==> config.mk <==
export PLATFORM = ihp-sg13g2
export DESIGN_NAME = load_align_unit
export DESIGN_NICKNAME = d
export VERILOG_FILES = /design/src/rtl/load_align_unit.sv
export SDC_FILE = /design/constraint.sdc
export NUM_CORES = 1
export LEC_CHECK = 0
export ABC_AREA = 1
export BUFFER_PORTS_ARGS = -buffer_cell sg13g2_buf_2
export CORE_ASPECT_RATIO = 0.9
export CORE_MARGIN = 20
export CORE_UTILIZATION = 30
export CTS_BUF_LIST = sg13g2_buf_2 sg13g2_buf_4 sg13g2_buf_8
export DETAILED_ROUTE_END_ITERATION = 8
export PLACE_DENSITY = 0.5
export SLEW_MARGIN = 20
export SYNTH_ARGS = -nofsm -noshare
export SYNTH_HDL_FRONTEND = slang
export SYNTH_SLANG_ARGS = --single-unit
==> constraint.sdc <==
create_clock -name clk -period 1.9 [get_ports clk]
set_input_delay 0.285 -clock clk [delete_from_list [all_inputs] [get_ports clk]]
set_output_delay 0.285 -clock clk [all_outputs]
set_load 0.02 [all_outputs]
==> src/rtl/load_align_unit.sv <==
// Multi-cycle load unit: issues one or two word reads, assembles the addressed bytes and
// returns a sign/zero-extended result over a valid/ready response handshake.
module load_align_unit #(
  parameter int unsigned DATA_W            = 32,
  parameter int unsigned ADDR_W            = 32,
  parameter bit          SUPPORT_UNALIGNED = 1'b1
) (
  input  logic              clk,
  input  logic              reset_n,
  input  logic              req_valid,
  output logic              req_ready,
  input  logic [ADDR_W-1:0] req_addr,
  input  logic [2:0]        req_op,
  output logic              mem_req_valid,
  input  logic              mem_req_ready,
  output logic [ADDR_W-1:0] mem_addr,
  input  logic              mem_rvalid,
  input  logic [DATA_W-1:0] mem_rdata,
  output logic              resp_valid,
  input  logic              resp_ready,
  output logic [DATA_W-1:0] resp_data,
  output logic              resp_err
);

  localparam int unsigned NB    = DATA_W / 8;
  localparam int unsigned OFF_W = $clog2(NB);
  localparam int unsigned SZ_W  = OFF_W + 2;

  typedef enum logic [2:0] {StIdle, StReq0, StWait0, StReq1, StWait1, StResp} state_e;

  state_e              state_q, state_d;
  logic [2:0]          op_q, op_d;
  logic [OFF_W-1:0]    off_q, off_d;
  logic                cross_q, cross_d;
  logic [ADDR_W-1:0]   mem_addr_q, mem_addr_d;
  logic [DATA_W-1:0]   lo_q, lo_d;
  logic [DATA_W-1:0]   resp_data_q, resp_data_d;
  logic                resp_err_q, resp_err_d;

  logic [OFF_W-1:0]    req_off;
  logic [SZ_W-1:0]     req_size;
  logic                req_mis;
  logic                req_cross;

  always_comb begin
    req_off = req_addr[OFF_W-1:0];
    case (req_op)
      3'd1, 3'd2: begin
        req_size = SZ_W'(2);
        req_mis  = req_addr[0];
      end
      3'd3, 3'd4: begin
        req_size = SZ_W'(1);
        req_mis  = 1'b0;
      end
      default: begin
        req_size = SZ_W'(NB);
        req_mis  = |req_off;
      end
    endcase
    req_cross = (SZ_W'(req_off) + req_size) > SZ_W'(NB);
  end

  // In WAIT1 the pair is {hi, lo}; in WAIT0 only non-crossing loads finish, so hi is zero.
  logic [2*DATA_W-1:0] pair;
  logic [DATA_W-1:0]   shifted;
  logic [DATA_W-1:0]   assembled;

  always_comb begin
    pair    = (state_q == StWait1) ? {mem_rdata, lo_q} : {{DATA_W{1'b0}}, mem_rdata};
    shifted = DATA_W'(pair >> {off_q, 3'b000});
    case (op_q)
      3'd1, 3'd2: begin
        assembled        = {DATA_W{(op_q == 3'd1) & shifted[15]}};
        assembled[15:0]  = shifted[15:0];
      end
      3'd3, 3'd4: begin
        assembled        = {DATA_W{(op_q == 3'd3) & shifted[7]}};
        assembled[7:0]   = shifted[7:0];
      end
      default: assembled = shifted;
    endcase
  end

  always_comb begin
    state_d     = state_q;
    op_d        = op_q;
    off_d       = off_q;
    cross_d     = cross_q;
    mem_addr_d  = mem_addr_q;
    lo_d        = lo_q;
    resp_data_d = resp_data_q;
    resp_err_d  = resp_err_q;
    unique case (state_q)
      StIdle: begin
        if (req_valid) begin
          op_d    = req_op;
          off_d   = req_off;
          cross_d = req_cross;
          if (!SUPPORT_UNALIGNED && req_mis) begin
            state_d     = StResp;
            resp_data_d = '0;
            resp_err_d  = 1'b1;
          end else begin
            state_d    = StReq0;
            mem_addr_d = {req_addr[ADDR_W-1:OFF_W], {OFF_W{1'b0}}};
          end
        end
      end
      StReq0: if (mem_req_ready) state_d = StWait0;
      StWait0: begin
        if (mem_rvalid) begin
          lo_d = mem_rdata;
          if (cross_q) begin
            state_d    = StReq1;
            mem_addr_d = mem_addr_q + ADDR_W'(NB);
          end else begin
            state_d     = StResp;
            resp_data_d = assembled;
            resp_err_d  = 1'b0;
          end
        end
      end
      StReq1: if (mem_req_ready) state_d = StWait1;
      StWait1: begin
        if (mem_rvalid) begin
          state_d     = StResp;
          resp_data_d = assembled;
          resp_err_d  = 1'b0;
        end
      end
      StResp: if (resp_ready) state_d = StIdle;
      default: state_d = StIdle;
    endcase
  end

  always_ff @(posedge clk) begin
    if (!reset_n) begin
      state_q     <= StIdle;
      op_q        <= '0;
      off_q       <= '0;
      cross_q     <= 1'b0;
      mem_addr_q  <= '0;
      lo_q        <= '0;
      resp_data_q <= '0;
      resp_err_q  <= 1'b0;
    end else begin
      state_q     <= state_d;
      op_q        <= op_d;
      off_q       <= off_d;
      cross_q     <= cross_d;
      mem_addr_q  <= mem_addr_d;
      lo_q        <= lo_d;
      resp_data_q <= resp_data_d;
      resp_err_q  <= resp_err_d;
    end
  end

  assign req_ready     = (state_q == StIdle);
  assign mem_req_valid = (state_q == StReq0) || (state_q == StReq1);
  assign resp_valid    = (state_q == StResp);
  assign mem_addr      = mem_addr_q;
  assign resp_data     = resp_data_q;
  assign resp_err      = resp_err_q;

endmodule

==> metrics.csv, run 1 <==
stage,metric,value,unit
worst_setup_path,worst r2r path cells,15,
power,static leakage,1460,nW
clock_network,CTS tree,built,
worst_setup_path,CP arrival,2090,ps
sta,Final Hold Fails,0,
floorplan,number of I/O pins,141,
place,worst slack at placement,-51.6,ps
detailed_routing,Metal3 WL post-DR,14.4,mm
yosys,Post-Syn Area,11600,µm²
sta,fin. max-slew vios,0,
detailed_routing,Final ANT Viol Nets,0,
sta,setup TNS,-346,ps
clock_network,total CTS buffers,17,
floorplan,initial core utilization,30.9,%
clock_network,CTS root buf,buf_8,
sta,fmax,0.505,GHz
floorplan,Die H,226,µm
sta,setup repair after global routing missed its margin,true,
final_layout,share of cells above drive strength 1,15.9,%
worst_hold_path,WHS Endpoint,lo_q[31],
sta,worst setup margin,-81.0,ps
yosys,library cells used by synthesis,30,
floorplan,Core Region,37400,µm²
sta,Final Critical Period,1980,ps
final_layout,diodes inserted,0,
worst_setup_path,Reg2Reg Setup Slack,-80,ps
power,Worst VDD drop,0.0163,V
yosys,register area share after synthesis,43.6,%
clock_network,clock sink count,103,
place,Cells after DPL,1154,
clock_network,"CTS clk-pin slew, worst paths",40,ps
final_layout,final-layout fill cell count,2550,
worst_hold_path,startpoint of the worst hold path,mem_rdata[31],
worst_setup_path,CP Launch Type,register,
floorplan,std cell rows,48,
clock_network,Worst-Skew Late Latency,240,ps
grt,initial antenna violation count,0,
yosys,synthesized flop and latch total,103,
grt,largest net degree at the start of global routing,17,
detailed_routing,via/cell ratio,5.46,
detailed_routing,total wire length,29.9,mm
clock_network,H-tree Lvls,4,
floorplan,tap cells,0,
grt,vias in the first global route,6808,
worst_setup_path,critical path endpoint category,register,
final_layout,most frequent cells in the layout,"o21ai_1, buf_2, a21oi_1",
worst_setup_path,Critical R2R Launch,mem_addr[4],
detailed_routing,Metal4 wire len,550,µm
status,run status,"finished, violations left",
clock_network,Max clock buf depth,2,
place,IO Port Bufs,137,
worst_setup_path,Worst Setup Path Type,reg2reg,
final_layout,Finished Cell Area,14600,µm²
worst_setup_path,crit-path max FO,2,
sta,Final setup violation count,6,
worst_setup_path,worst reg2reg endpoint,mem_addr[27],
worst_hold_path,min-delay worst type,in2reg,
sta,Slew @ Worst Pin,354,ps
grt,first-pass GRT wire length,45.6,mm
floorplan,Die X-Extent,247,µm
final_layout,"most common cell after layout, fill and taps aside",o21ai_1,
final_layout,# nets final,1271,
run,number of max-cap violations,0,
sta,period utilization,104,%
sta,Final Skew,8.13,ps
status,failing checks,"fanout limit, setup timing",
place,placed cell area,13800,µm²
place,post-DP HPWL,24.5,mm
final_layout,fin cells,1211,
detailed_routing,DR pass1 iterations,5,
detailed_routing,Residual DRC,0,
yosys,Post-Syn Instances,869,
sta,max-fanout violation count,1,
detailed_routing,post-route Metal2 wirelength,15.0,mm
worst_setup_path,CP required,2010,ps
detailed_routing,DR vias,6616,
worst_hold_path,hold depth,3,
sta,worst rel slew slack,85.9,%
detailed_routing,initial drt markers,263,
final_layout,synthesis-to-layout area growth,26.1,%
yosys,"Warnings, synthesis",1,
place,RePlAce Congestion,0.509,
floorplan,die area,55900,µm²
grt,total global-route track usage,7.15,%
clock_network,CTS Hold Bufs,0,
power,PwrDens,560,nW/µm²
yosys,Avg Synthesized Cell Area,13.3,µm²
detailed_routing,Avg WL per Cell,24.7,µm
grt,grt total ovfl,0,
==> final cells by class <==
class | instances | area (µm²) | area share (%)
inverters | 79 | 434 | 2.97
repair buffers | 273 | 2280 | 15.6
clock inverters | 9 | 49.0 | 0.336
clock buffers | 23 | 455 | 3.12
flip-flops and latches | 103 | 5050 | 34.6
multi-input cells | 618 | 5540 | 38.0
tie cells | 106 | 769 | 5.28
==> synth_stat cells <==
cell | instances | area share [%]
nand2b_2 | 1 | 0.13
nand2_1 | 121 | 7.6
nand3_1 | 25 | 2.0
dlygate4sd2_1 | 1 | 0.13
buf_4 | 2 | 0.25
nand3b_1 | 2 | 0.22
nor4_1 | 2 | 0.19
buf_1 | 60 | 3.8
a21o_1 | 13 | 1.4
nor2b_1 | 6 | 0.47
dfrbpq_1 | 103 | 44
o21ai_1 | 169 | 13
xor2_1 | 3 | 0.38
nand4_1 | 4 | 0.38
a21oi_2 | 1 | 0.13
and2_1 | 1 | 0.078
a21oi_1 | 145 | 11
nor2_1 | 67 | 4.2
tielo | 1 | 0.063
xnor2_1 | 9 | 1.1
inv_1 | 79 | 3.7
a221oi_1 | 10 | 1.3
and3_1 | 1 | 0.11
nor2b_2 | 1 | 0.11
a22oi_1 | 1 | 0.094
tiehi | 1 | 0.063
nor3_2 | 4 | 0.56
nand2b_1 | 20 | 1.6
buf_8 | 4 | 0.82
nor3_1 | 12 | 0.94
==> how the worst max path moves through the flow <==
stage                 from  slack, ps      endpoint
3_3_place_gp   mem_addr[4]         30  mem_addr[30]
4_1_cts        mem_addr[2]        -40  mem_addr[28]
2_1_floorplan  mem_addr[3]       -190  mem_addr[30]
5_1_grt        mem_addr[4]       -260  mem_addr[31]
6_report       mem_addr[4]        -80  mem_addr[27]
3_5_place_dp   mem_addr[4]        -50  mem_addr[30]
==> registers in the layout (all words and copies together) (netlist names) <==
signal,flops
cross_q,1
lo_q,32
resp_data,32
mem_addr,30
state_q,3
op_q,3
off_q,2
==> worst max-delay path, stage by stage, from the launching register on <==
cell	delay, ps
dfrbpq_2	180
nand3_1	120
nor3_2	100
nand4_1	160
nor3_2	110
nand4_1	120
buf_2	110
nor3_2	140
nand4_1	170
buf_2	120
nor3_2	100
buf_1	90
buf_2	80
xnor2_1	80
a21o_1	110
a21oi_1	50
==> metrics by stage <==
stage          total power [W]  hold slack, ps  utilization, %
3_5_place_dp           0.00686             285            37.0
4_1_cts                0.00822             224            38.8
6_report               0.00816             243            38.9
5_1_grt                0.00872             231            38.9
3_3_place_gp           0.00686             285            37.0
2_1_floorplan          0.00580             269               -
==> cells by family (layout without fill, tap and decap cells) <==
| kind of cell | count (synthesis) | in the layout | synth area share [%] |
|---|---|---|---|
| buffers and inverters | 146 | 384 | 8.68 |
| XOR/XNOR | 12 | 12 | 1.51 |
| flip-flops | 103 | 103 | 43.6 |
| AO/OA/AOI/OAI | 339 | 339 | 27.5 |
| AND/OR/NAND/NOR | 267 | 267 | 18.5 |
| other | 2 | 106 | 0.126 |
==> routing by layer <==
metal / vias up / track usage, % / share of wire [%]
Metal4: 0 / 0.102 / 1.8
Metal3: 83 / 12.4 / 48
Metal2: 2963 / 16.5 / 50
Metal5: - / 0 / 0
Metal1: 3570 / - / -
==> where the power goes <==
group          internal, W  switching, W  total (W)
Combinational      0.00102       0.00186    0.00288
Sequential         0.00371      0.000251    0.00396
Clock             0.000728      0.000591    0.00132
==> timing repair <==
item | CTS | global route
endpoints found under the setup margin | 5 | 37
setup buffers | 22 | 10
hold endpoints to repair | 0 | 0
pin swaps | 2 | 8
gates resized for setup | 2 | 11
No activity file was read; power rests on OpenSTA's default activity.
==> run 2, diff against run 1 <==
--- a/config.mk
+++ b/config.mk
@@ -13,6 +13,8 @@
 export CTS_BUF_LIST = sg13g2_buf_2 sg13g2_buf_4 sg13g2_buf_8
 export DETAILED_ROUTE_END_ITERATION = 8
 export PLACE_DENSITY = 0.5
+export REMOVE_ABC_BUFFERS = 1
+export SKIP_CTS_REPAIR_TIMING = 1
 export SLEW_MARGIN = 20
 export SYNTH_ARGS = -nofsm -noshare
 export SYNTH_HDL_FRONTEND = slang
==> constraint.sdc (replaced) <==
create_clock -name clk -period 1.6 [get_ports clk]
set_input_delay 0.24 -clock clk [delete_from_list [all_inputs] [get_ports clk]]
set_output_delay 0.24 -clock clk [all_outputs]
set_load 0.02 [all_outputs]
==> metrics.csv, run 2 (synthesis gave the netlist of run 1 again) <==
stage,metric,value,unit
status,run status,"finished, violations left",
status,failing checks,"fanout limit, setup timing",
power,Tot Pwr,0.00987,W
final_layout,Final Util,39.8,%
grt,first-pass GRT wire length,44.9,mm
final_layout,diodes inserted,0,
power,Sw Share,33.0,%
sta,fmax,0.528,GHz
floorplan,tap cells,0,
sta,Final Hold Fails,0,
worst_setup_path,CP required,1710,ps
place,RePlAce Congestion,0.499,
clock_network,H-tree Lvls,4,
clock_network,total CTS buffers,17,
sta,period utilization,118,%
sta,fin. max-slew vios,0,
power,static leakage,1450,nW
final_layout,Reg area,5050,µm²
grt,largest net degree at the start of global routing,17,
detailed_routing,Final ANT Viol Nets,0,
sta,worst rel slew slack,88.2,%
floorplan,number of I/O pins,141,
floorplan,initial core utilization,30.9,%
detailed_routing,total wire length,29.8,mm
worst_setup_path,worst path cell trace,nand3_1 > nor3_2 > nand4_1 > nor3_2 > nand4_1 > nor3_2 > nand4_1 > buf_2 > nor3_2 > nand2_1 > nor2b_2 > o21ai_1 > nand2b_2 > a21oi_2,
clock_network,"CTS clk-pin slew, worst paths",40,ps
final_layout,Multi-input gate area,5620,µm²
worst_setup_path,CP max-delay cell,dfrbpq_1,
floorplan,Die X-Extent,247,µm
final_layout,final-layout fill cell count,2499,
detailed_routing,Residual DRC,0,
power,Switch Pwr,0.00326,W
final_layout,synthesis-to-layout area growth,29.0,%
run,number of max-cap violations,0,
power,Worst VDD drop,0.0111,V
clock_network,CTS root buf,buf_8,
place,IO Port Bufs,137,
power,combinational share of power,37.8,%
worst_setup_path,critical path endpoint category,register,
worst_setup_path,Most Frequent Cell on Critical Path,nor3_2,
floorplan,Die H,226,µm
floorplan,std cell rows,48,
final_layout,"most common cell after layout, fill and taps aside",o21ai_1,
worst_setup_path,Worst Setup Path Type,reg2reg,
grt,vias in the first global route,6744,
sta,max-fanout violation count,1,
sta,Final setup violation count,12,
sta,Final Skew,3.71,ps
final_layout,# nets final,1295,
clock_network,clock sink count,103,
sta,setup repair after global routing missed its margin,true,
grt,grt total ovfl,0,
clock_network,Max clock buf depth,2,
final_layout,most frequent cells in the layout,"o21ai_1, buf_2, a21oi_1",
sta,Slew @ Worst Pin,295,ps
final_layout,Finished Cell Area,14900,µm²
detailed_routing,DR pass1 iterations,4,
place,post-DP HPWL,23.8,mm
detailed_routing,DR vias,6544,
worst_setup_path,CP peak stage delay,180,ps
grt,total global-route track usage,6.98,%
clock_network,CTS tree,built,
final_layout,fin cells,1229,
grt,initial antenna violation count,0,
worst_setup_path,CP Launch Type,register,
sta,worst setup margin,-295,ps
final_layout,share of cells above drive strength 1,18.5,%
detailed_routing,initial drt markers,235,
power,Int Power,0.00661,W
worst_hold_path,min-delay worst type,in2reg,
floorplan,die area,55900,µm²
place,Cells after DPL,1188,
place,placed cell area,14200,µm²
sta,Final Critical Period,1900,ps
power,Clk pwr share,15.0,%
clock_network,Worst-Skew Late Latency,240,ps
worst_setup_path,CP arrival,2010,ps
sta,setup TNS,-2460,ps
detailed_routing,Avg WL per Cell,24.2,µm
power,Sequential Power Share,47.2,%
worst_setup_path,crit-path max FO,6,
detailed_routing,via/cell ratio,5.32,
floorplan,Core Region,37400,µm²
power,PwrDens,662,nW/µm²
==> run 2: changes by cell type in the layout (fill, tap and decap cells not counted), sizes merged <==
cell,change
buf,+18
==> run 2: critical path, delay by kind of cell (launching register included) <==
kind / cells / cell delay (ps)
simple gates: 11 / 1330
compound gates: 2 / 120
buf+inv: 1 / 120
flops: 1 / 180
==> run 2: path summary, 6_finish.rpt <==
| kind | end | cells after the start | startpoint | slack (ps) |
|---|---|---|---|---|
| min reg2reg | lo_q[25] | 2 | lo_q[25] | 290 |
| max reg2reg | mem_addr[30] | 14 | mem_addr[4] | -300 |
| max | mem_addr[30] | 14 | mem_addr[4] | -300 |
| min | mem_addr[3] | 3 | req_addr[3] | 200 |
==> run 2: area by class of cell <==
class	count	area share (%)
Tie cell	106	5.16
Timing Repair Buffer	297	17.4
Clock inverter	9	0.329
Clock buffer	17	2.69
Multi-Input combinational cell	618	37.7
Inverter	79	2.92
Sequential cell	103	33.9
==> run 2: metrics by stage <==
step                      setup WS (ps)  hold slack [ps]
final                              -295              198
after global routing               -546              186
after CTS                          -344              181
after detailed placement           -322              284
after global placement             -293              279
after floorplan                   -2920              268
==> run 2: power by group through the flow <==
stage	Combinational [W]	Sequential [W]	Clock (W)
2_1_floorplan	0.00173	0.00502	0
3_3_place_gp	0.00361	0.00470	0
3_5_place_dp	0.00360	0.00471	0
4_1_cts	0.00362	0.00467	0.00154
5_1_grt	0.00417	0.00473	0.00163
6_report	0.00373	0.00466	0.00148
==> run 2: metal layers <==
metal | wire length, µm | GRT usage, % | share of wire (%)
Metal5 | 0 | 0 | 0
Metal4 | 289 | 0 | 0.97
Metal3 | 13000 | 11.5 | 44
Metal2 | 16500 | 16.9 | 55
==> run 3, diff against run 2 <==
--- a/config.mk
+++ b/config.mk
@@ -5,9 +5,7 @@
 export SDC_FILE = /design/constraint.sdc
 export NUM_CORES = 1
 export LEC_CHECK = 0
-export ABC_AREA = 1
 export BUFFER_PORTS_ARGS = -buffer_cell sg13g2_buf_2
-export CORE_ASPECT_RATIO = 0.9
 export CORE_MARGIN = 20
 export CORE_UTILIZATION = 30
 export CTS_BUF_LIST = sg13g2_buf_2 sg13g2_buf_4 sg13g2_buf_8
==> metrics.csv, run 3 <==
stage,metric,value,unit
floorplan,tap cells,0,
power,combinational share of power,27.6,%
final_layout,"most common cell after layout, fill and taps aside",buf_2,
yosys,Yosys top cell area share,40.1,%
yosys,Post-Syn Area,12600,µm²
yosys,Avg Synthesized Cell Area,16.0,µm²
detailed_routing,via/cell ratio,6.04,
clock_network,CTS root buf,buf_8,
final_layout,Final Util,37.4,%
worst_setup_path,"Buf+Inv Stages, Crit Path",2,
floorplan,number of I/O pins,141,
yosys,"count leader, synth",dfrbpq_1,
final_layout,# nets final,1163,
final_layout,most frequent cells in the layout,"buf_2, dfrbpq_1, tiehi",
worst_setup_path,Most Frequent Cell on Critical Path,a221oi_1,
worst_setup_path,worst path cell trace,nor2b_2 > buf_1 > a21oi_1 > a221oi_1 > buf_2 > a221oi_1 > a21oi_2,
power,PwrDens,500,nW/µm²
worst_setup_path,crit-path max FO,7,
place,Cells after DPL,1071,
clock_network,clock sink count,103,
worst_setup_path,CP Launch Type,register,
floorplan,initial core utilization,30.7,%
sta,Final Skew,5.50,ps
clock_network,total CTS buffers,17,
run,number of max-cap violations,0,
sta,fin. max-slew vios,0,
yosys,"Warnings, synthesis",1,
power,Switch Pwr,0.00212,W
place,worst slack at placement,101,ps
detailed_routing,Residual DRC,0,
place,IO Port Bufs,137,
sta,Slew @ Worst Pin,344,ps
status,failing checks,fanout limit,
detailed_routing,DR pass1 iterations,4,
yosys,Post-Syn Instances,786,
grt,first-pass GRT wire length,50.4,mm
yosys,synth top area cells,"dfrbpq_1, mux2_1, mux4_1, a21oi_1, o21ai_1",
grt,initial antenna violation count,0,
sta,worst setup margin,113,ps
final_layout,synthesis-to-layout area growth,21.8,%
place,RePlAce Congestion,0.551,
status,run status,"finished, violations left",
final_layout,share of cells above drive strength 1,19.0,%
final_layout,diodes inserted,0,
floorplan,Die H,245,µm
clock_network,CTS tree,built,
sta,worst rel slew slack,86.3,%
grt,grt total ovfl,0,
yosys,synthesized flop and latch total,103,
power,Int Power,0.00554,W
power,static leakage,1650,nW
clock_network,"CTS clk-pin slew, worst paths",40,ps
power,Sw Share,27.7,%
worst_setup_path,CP arrival,1600,ps
yosys,register area share after synthesis,40.1,%
floorplan,std cell rows,53,
grt,total global-route track usage,7.49,%
grt,largest net degree at the start of global routing,17,
floorplan,Die X-Extent,245,µm
floorplan,Core Region,41000,µm²
final_layout,fin cells,1097,
clock_network,Max clock buf depth,2,
worst_setup_path,CP required,1720,ps
worst_setup_path,critical path endpoint category,register,
detailed_routing,initial drt markers,307,
yosys,library cells used by synthesis,39,
worst_hold_path,min-delay worst type,in2reg,
yosys,cell taking the most area after synthesis,dfrbpq_1,
power,Sequential Power Share,53.0,%
sta,period utilization,92.9,%
sta,max-fanout violation count,1,
worst_setup_path,CP max-delay cell,a221oi_1,
power,Clk pwr share,19.4,%
sta,Final Critical Period,1490,ps
worst_setup_path,cell class contributing the biggest share of worst-path delay,compound AO/OA/AOI/OAI gates,
floorplan,die area,59900,µm²
grt,vias in the first global route,7078,
sta,Final Hold Slack,191,ps
yosys,Post-synth top flop,dfrbpq_1,
detailed_routing,Final ANT Viol Nets,0,
sta,setup repair after global routing missed its margin,false,
detailed_routing,Avg WL per Cell,30.9,µm
detailed_routing,DR vias,6626,
power,Worst VDD drop,0.00674,V
yosys,Commonest cells post-synth,"dfrbpq_1, a21oi_1, o21ai_1, buf_1, nand2_1",
sta,Final Hold Fails,0,
place,post-DP HPWL,27.3,mm
sta,fmax,0.672,GHz
worst_setup_path,CP peak stage delay,330,ps
clock_network,H-tree Lvls,4,
sta,setup TNS,0,ps
clock_network,Worst-Skew Late Latency,240,ps
sta,Final setup violation count,0,
worst_setup_path,Worst Setup Path Type,reg2reg,
detailed_routing,total wire length,33.9,mm
-- run 3: logic make-up after synthesis --
family,after synthesis,synth area share (%)
other,2,0.115
XOR/XNOR,1,0.115
flip-flops,103,40.1
AND/OR/NAND/NOR,263,19.7
AO/OA/AOI/OAI,235,19.0
multiplexers,70,13.4
buffers and inverters,112,7.53
-- run 3: final timing paths --
path	from	to	slack (ps)	cells past startpoint
worst max-delay path	state_q[2]	resp_data[22]	110	7
worst min register to register	mem_addr[17]	mem_addr[17]	300	2
worst min-delay path	req_addr[21]	mem_addr[21]	190	3
worst max register to register	state_q[2]	resp_data[22]	110	7
-- run 3: power by group through the flow --
stage                     Sequential [W]  Clock [W]  Combinational, W
after floorplan                  0.00425          0           0.00105
after global placement           0.00410          0           0.00210
after detailed placement         0.00410          0           0.00211
after CTS                        0.00406    0.00153           0.00211
after global routing             0.00409    0.00162           0.00231
final                            0.00406    0.00149           0.00211
-- run 3: final cells by class --
cell class / count / area (µm²)
tie cells: 106 / 769
clock inverters: 9 / 49.0
flip-flops and latches: 103 / 5050
multi-input cells: 569 / 6570
inverters: 22 / 122
repair buffers: 271 / 2360
fillers: 2700 / 25700
clock buffers: 17 / 401
-- run 3: tightest hold or removal path, cell delays in order --
cell,delay (ps)
buf_2,60
inv_1,40
a221oi_1,60
-- run 3: layer usage --
layer / vias to the layer above / wire length (µm) / track usage (%)
Metal2: 3037 / 17100 / 17.3
Metal3: 103 / 16300 / 13.0
Metal1: 3484 / - / -
Metal4: 2 / 524 / 0.0367
Metal5: - / 4 / 0
-- run 3: through the flow --
step	area, µm²	total power [W]
after floorplan	12500	0.00530
after global placement	14900	0.00620
after detailed placement	14900	0.00620
after CTS	15300	0.00770
after global routing	15300	0.00803
final	15300	0.00766
